[src/rtl/simple_reg_writer.sv]
// Writable register file with an in-order write-back queue; both read ports
// forward the youngest queued write to the same address ahead of the array.
module simple_reg_writer #(
  parameter int addr_width_p  = 4,
  parameter int queue_depth_p = 4
) (
  input  logic                             clk,
  input  logic                             reset_n,
  input  logic                             wr_valid_i,
  input  logic [addr_width_p-1:0]          wr_addr_i,
  input  logic [31:0]                      wr_data_i,
  output logic                             wr_ready_o,
  input  logic                             commit_en_i,
  input  logic [addr_width_p-1:0]          rs_addr_i,
  input  logic [addr_width_p-1:0]          rd_addr_i,
  output logic [31:0]                      rs_val_o,
  output logic [31:0]                      rd_val_o,
  output logic [$clog2(queue_depth_p):0]   count_o,
  output logic                             busy_o
);

  localparam int num_regs_lp = 1 << addr_width_p;
  localparam int ptr_w_lp    = $clog2(queue_depth_p);
  localparam int cnt_w_lp    = ptr_w_lp + 1;

  logic [31:0]             rf     [num_regs_lp];
  logic [addr_width_p-1:0] q_addr [queue_depth_p];
  logic [31:0]             q_data [queue_depth_p];
  logic [ptr_w_lp-1:0]     head;
  logic [ptr_w_lp-1:0]     tail;
  logic [cnt_w_lp-1:0]     count;
  logic                    push;
  logic                    pop;

  // Ready looks only at the registered count, so a same-cycle commit never frees a slot early.
  assign wr_ready_o = (count < cnt_w_lp'(queue_depth_p));
  assign push       = wr_valid_i & wr_ready_o;
  assign pop        = commit_en_i & (count != '0);
  assign count_o    = count;
  assign busy_o     = (count != '0);

  always_ff @(posedge clk or negedge reset_n) begin
    if (!reset_n) begin
      for (int i = 0; i < num_regs_lp; i++) begin
        rf[i] <= 32'(i);
      end
      head  <= '0;
      tail  <= '0;
      count <= '0;
    end else begin
      if (pop) begin
        rf[q_addr[head]] <= q_data[head];
        head             <= head + ptr_w_lp'(1);
      end
      if (push) begin
        tail <= tail + ptr_w_lp'(1);
      end
      case ({push, pop})
        2'b10:   count <= count + cnt_w_lp'(1);
        2'b01:   count <= count - cnt_w_lp'(1);
        default: count <= count;
      endcase
    end
  end

  // Queue payload needs no reset: entries are only ever read below count.
  always_ff @(posedge clk) begin
    if (push) begin
      q_addr[tail] <= wr_addr_i;
      q_data[tail] <= wr_data_i;
    end
  end

  // Walk queued entries oldest to youngest so the last match (youngest) wins.
  always_comb begin
    logic [ptr_w_lp-1:0] idx;
    idx      = '0;
    rs_val_o = rf[rs_addr_i];
    rd_val_o = rf[rd_addr_i];
    for (int k = 0; k < queue_depth_p; k++) begin
      idx = head + ptr_w_lp'(k);
      if (cnt_w_lp'(k) < count) begin
        if (q_addr[idx] == rs_addr_i) rs_val_o = q_data[idx];
        if (q_addr[idx] == rd_addr_i) rd_val_o = q_data[idx];
      end
    end
  end

endmodule

[config.mk]
export PLATFORM = asap7
export DESIGN_NAME = simple_reg_writer
export DESIGN_NICKNAME = d
export VERILOG_FILES = /design/src/rtl/simple_reg_writer.sv
export SDC_FILE = /design/constraint.sdc
export NUM_CORES = 2
export LEC_CHECK = 0
export ABC_AREA = 1
export CORE_UTILIZATION = 40
export CORNER = TC
export DETAILED_ROUTE_END_ITERATION = 8
export DONT_BUFFER_PORTS = 1
export GPL_TIMING_DRIVEN = 0
export PLACE_DENSITY_LB_ADDON = 0.1
export SLEW_MARGIN = 20
export SYNTH_ARGS = -nofsm -noshare
export SYNTH_HDL_FRONTEND = slang
export SYNTH_SLANG_ARGS = --single-unit
[constraint.sdc]
# times in ps, capacitances in fF
create_clock -name clk -period 1090 [get_ports clk]
set_clock_uncertainty 5 [all_clocks]
set_input_delay 0 -clock clk [delete_from_list [all_inputs] [get_ports clk]]
set_output_delay 0 -clock clk [all_outputs]
set_load 3 [all_outputs]
Word-level counts from Yosys, hierarchy flattened

Memories as Yosys holds them, arrays and structs flattened.
Index checks and enable logic that the tools add are counted.

Register bits after elaboration: 519
RAM bits: 144
Bits of input ports: 48
Output and inout port bits: 69
Logic and storage cells: 82
Memories kept: 2

Memory list:

| name   | depth | bits a word | rd ports | clocked after Yosys merged registers in | wr ports | line | text |
|---|---|---|---|---|---|---|---|
| q_data | 4     | 32          | 4        | 0                                       | 1        | 28   | `logic [31:0] q_data [queue_depth_p];` |
| q_addr | 4     | 4           | 4        | 0                                       | 1        | 27   | `logic [addr_width_p-1:0] q_addr [queue_depth_p];` |

Add/sub/neg operators: 6
Order comparisons: 9
Equality and inequality tests: 10
Mux-type cells: 28
Bitwise logic cells: 5
Reduce and logical (&&, ||, !) cells: 3

Operator list:

| kind                  | number |
|---|---|
| $mux W32              | 21 |
| $bwmux W512           | 1 |
| $bmux W32 S4          | 2 |
| $demux W32 S4         | 1 |
| $eq A4 B4 Y1          | 8 |
| $ge A5 B5 Y1 const B  | 3 |
| $not A4 Y5            | 3 |
| $lt A1 B3 Y1 const A  | 2 |
| $lt A2 B3 Y1 const A  | 2 |
| $pmux W3 S2           | 1 |
| $lt A5 B1 Y1 const B  | 1 |
| $add A2 B1 Y2 const B | 2 |
| $add A2 B2 Y2 const B | 2 |
| $add A3 B1 Y3 const B | 1 |
| $lt A3 B3 Y1 const B  | 1 |
| $reduce_bool A3 Y1    | 1 |
| $sub A3 B1 Y3 const B | 1 |
| $and A1 B1 Y1         | 2 |
| $eq A2 B1 Y1 const B  | 1 |
| $eq A2 B2 Y1 const B  | 1 |
| $mux W1               | 2 |
| $reduce_bool A2 Y1    | 1 |
| $logic_and A1 B1 Y1   | 1 |

Logic depth before layout (Yosys ltp)

Depth after elaboration: 12
Mapped depth: 14
Mapped depth without buffers: 12

Worst setup path after synthesis

OpenSTA, ideal clock, no wires.

Kind: flip-flop to flip-flop
Start: reg count[2] (netlist: count_o[2])
End: reg rf[100] (netlist name)
Arrival time: 372.3 ps
Data required time: 1066.2 ps
Path slack: 693.9 ps
Stages on the path, launching flop included: 11
Path buffers: 3
Period minus slack after synthesis: 396.1 ps
Cell sequence: DFFASRHQNx1 > BUFx3 > NAND2x1 > NOR2x1 > NOR2x1 > AND3x1 > BUFx3 > NAND2x2 > BUFx3 > NAND2x1 > OA21x2

Word-level cells in the longest chain between the ends: 2

Ends and longest elaborated chain:

| element                         | line | text |
|---|---|---|
| from (decl)                     | 31   | `logic [cnt_w_lp-1:0] count;` |
| from (signal assigned)          | 59   | `2'b10: count <= count + cnt_w_lp'(1);` |
| from (signal assigned)          | 60   | `2'b01: count <= count - cnt_w_lp'(1);` |
| from (signal assigned)          | 61   | `default: count <= count;` |
| $reduce_bool A3 Y1              | 38   | `assign pop = commit_en_i & (count != '0);` |
| $and A1 B1 Y1                   | 38   |  |
| to (signal, indexed assignment) | 45   | `rf[i] <= 32'(i);` |
| to (signal, indexed assignment) | 52   | `rf[q_addr[head]] <= q_data[head];` |
| to (decl)                       | 26   | `logic [31:0] rf [num_regs_lp];` |

No other way between the ends.
A chain may end at the register's enable or synchronous reset.

Worst setup path in the final report

Start: reg head[1]
End: out rs_val_o[17]

Word-level cells in the longest chain between the ends: 10

Ends and longest elaborated chain:

| element                                               | line | text |
|---|---|---|
| from (decl)                                           | 29   | `logic [ptr_w_lp-1:0] head;` |
| from (signal assigned)                                | 53   | `head <= head + ptr_w_lp'(1);` |
| branches (longest 9 deep; another with $mem_v2 Z4 W4) | -    |  |
| $mux W32 *                                            | 82   | `if (cnt_w_lp'(k) < count) begin` |
| to (decl)                                             | 16   | `output logic [31:0] rs_val_o,` |

Every way passes the cells marked *.

==> impl_metrics.csv <==
group,metric,value,unit
die,core_area,1804,um^2
logic_synthesis,yosysSeqAreaShare,0.3292,
sta,timing.final.hold_violations,0,
pwr,cellLeakagePower,0.6106,uW
detailed_routing,avgViaCountPerCell,8.831,
clock_tree,numCtsBuffers,42,
logic_synthesis,synth_cell_types,32,
placement,placed_cells_incl_taps,6794,
clock_tree,cts.reportedPaths.clkPinSlew,15,ps
sta,fin_tns_setup,0,ps
min_path,hp-class,"input pin to asynchronous set/reset pin",
run,number_of_max_cap_violations,0,
detailed_routing,detailedRoute.firstIterationViolations,1236,
global_route,global_route.overflow_total,0,
clock_tree,ctsHoldBuffers,341,
critical_path,crit_path_arrival_time,567,ps
sta,unrepaired_setup_endpoints_after_global_routing,"false",
sta,min_tclk_post_route,572.4,ps
finish,finish.cell_count_without_fillers,7213,
critical_path,critical_path_peak_fanout,10,
placement,gp_congestion,0.6930,
finish,area_growth_syn_to_layout,11.83,%
global_route,track_usage,0.1928,
sta,slew_limit_headroom,0.09642,
logic_synthesis,syn_avg_cell_area,0.1233,um^2
finish,filler_cell_count,9632,
die,initial_core_util,0.4021,
logic_synthesis,synth.ff_latch_count,663,
detailed_routing,drc,0,
critical_path,criticalPathCategory,"register to primary output",
detailed_routing,postRouteWirelength,33330,um
logic_synthesis,postSynthCellCount,5880,
sta,worst_pin_slew,289.1,ps
placement,buffer_ports.inserted,0,
clock_tree,sink_count,663,
sta,fin_hold_ws,4.933,ps
finish,post_route_cells_drive_above_1_share,0.2686,
critical_path,setup.worst_path.end_class,"primary output",
die,die_w,44.58,um
sta,setup_viol,0,
critical_path,worst-endpoint-required,1085,ps
clock_tree,cts_setup_buffers,0,
logic_synthesis,yosys_warnings,1,
pwr,cellPowerDensity,6846,nW/um^2
die,dieArea,1987,um^2
critical_path,startpoint_type,"register",
detailed_routing,drt-wirelength-per-cell,4.621,um
sta,finalCritPeriodShare,0.5252,
clock_tree,clock_path_buffers,3,
clock_tree,clkLatencyLatePin,94,ps
sta,clock.fmax,1747,MHz
finish,antenna_cells,0,
clock_tree,tritoncts,"done",
die,rows,157,
placement,hpwlAfterDp,24790,um
detailed_routing,route.vias.total,63700,
status,run_status,"complete, no violations",
clock_tree,cts.htree.levels,2,
global_route,grt_max_degree,173,
clock_tree,cts.root.buffer_cell,"BUFx16f",
finish,nets,6836,
critical_path,reg2reg_slack,550,ps
global_route,vias_in_the_first_global_route,52110,
die,ioPinCount,117,
pwr,ir_drop,0.002654,V
sta,final_max_slew_viol_count,0,
detailed_routing,number_of_detailed_route_iterations_in_the_first_pass,7,
detailed_routing,antenna_left,0,
die,dieHeight,44.58,um
global_route,grt_pass1_wl,42680,um
logic_synthesis,netlist_area,725.3,um^2
==> through the flow <==
step                setup WS [ps]  utilization  instance area [um^2]  power [uW]
global route                494.1       0.4496                 811.1        5671
detailed placement          572.8       0.4217                 760.7        4674
finish                      517.6       0.4496                 811.1        5553
global placement            574.9       0.4210                 759.4        4645
CTS                         496.2       0.4492                 810.2        5493
floorplan                   693.9            -                 747.9        4014
==> final cells by class <==
| type | instances | area [um^2] | area share |
|---|---|---|---|
| plain buffers | 528 | 41.42 | 0.05107 |
| clock buffers | 64 | 22.96 | 0.02831 |
| clock inverters | 12 | 1.458 | 0.001798 |
| inverters | 310 | 13.87 | 0.01710 |
| multi-input cells | 4378 | 431.2 | 0.5317 |
| flip-flops and latches | 663 | 238.7 | 0.2943 |
| well taps | 393 | 11.46 | 0.01413 |
| tie cells | 519 | 22.70 | 0.02799 |
| repair buffers | 346 | 27.25 | 0.03360 |
==> cell usage after synthesis <==
cell type    number  area [um^2]
AOI221x1          2       0.4082
OAI21x1         545        63.57
DFFHQNx1        144        41.99
INVx1           289        12.64
AND2x2          255        22.31
DFFASRHQNx1     519        196.7
AO32x1            1       0.1166
XOR2x2           12        1.925
AO21x1          895        78.29
BUFx6f           18        2.624
NOR2x1          675        59.05
TIEHIx1           1      0.04374
NAND3x1          69        11.07
XNOR2x2           1       0.1604
OR3x1             2       0.1750
OA22x2            1       0.1458
AND3x1           33        2.887
OA211x2           1       0.1166
BUFx2           424        30.91
AOI22x1           5       0.7290
NOR3x1           30        4.811
BUFx4f           10        1.166
INVx2            21        1.225
BUFx4             3       0.3062
NOR2x2            3       0.4374
NAND2x2          17        2.479
BUFx3            72        6.299
AOI211x1          2       0.3499
OA21x2          571        58.28
NAND2x1         783        68.50
AOI21x1         475        55.40
BUFx5             1       0.1166
==> metal layers <==
layer | wire (um) | track usage | part of all wire | vias to the layer above
M3 | 15880 | 0.3920 | 0.48 | 5548
M1 | - | - | - | 20780
M4 | 4885 | 0.09684 | 0.15 | 906
M7 | 101 | 0.005057 | 0.0030 | -
M5 | 2066 | 0.07433 | 0.062 | 74
M2 | 10190 | 0.3767 | 0.31 | 36380
M6 | 207 | 0.007978 | 0.0062 | 12
==> sequential cells by signal, summed over array words and instances, names as in the netlist <==
name     count
count_o      3
q_addr      16
head         2
rf         512
tail         2
q_data     128
==> path summary, 6_finish.rpt <==
path	from	end	depth (start not counted)
setup / recovery	head[1]	rs_val_o[17]	11
hold / removal	reset_n	rf[329]	6
setup reg to reg	count_o[2]	rf[162]	10
hold reg to reg	q_data[1][26]	q_data[1][26]	2
max in group asynchronous	reset_n	rf[33]	8
min in group clk	wr_valid_i	tail[0]	7
==> critical path, cell delays in order (launching register included) <==
cell         delay, ps
DFFASRHQNx1         60
BUFx6f              27
INVx2               25
BUFx3               38
BUFx3               35
BUFx3               40
BUFx2               44
OA21x2              54
INVx1               57
NAND2x1             36
AOI21x1             17
OAI21x1             26
==> placed cells by master (no fill, tap or decap), types with 144 or more instances in the layout <==
cell type / count
AO21x1: 895
NAND2x1: 783
BUFx2: 766
NOR2x1: 675
OA21x2: 571
OAI21x1: 545
DFFASRHQNx1: 519
TIEHIx1: 519
AOI21x1: 475
INVx1: 289
AND2x2: 255
DFFHQNx1: 144
==> kinds of logic (layout without fill, tap and decap cells) <==
kind of cell / after synthesis / count (layout) / share of synthesized area
AOI/OAI and AO/OA: 2498 / 2498 / 0.3549
xor gates and xnor gates: 13 / 13 / 0.002875
DFF: 663 / 663 / 0.3292
buffers and inverters: 838 / 1260 / 0.07623
other: 1 / 519 / 0.00006031
and+or+nand+nor: 1867 / 1867 / 0.2368
==> report_power, final <==
part           switching (uW)  internal (uW)  total (uW)
clock network             296            475         770
registers                 308           1190        1500
logic                    2070           1210        3280
Note: power is estimated with default switching activity, not from simulation.
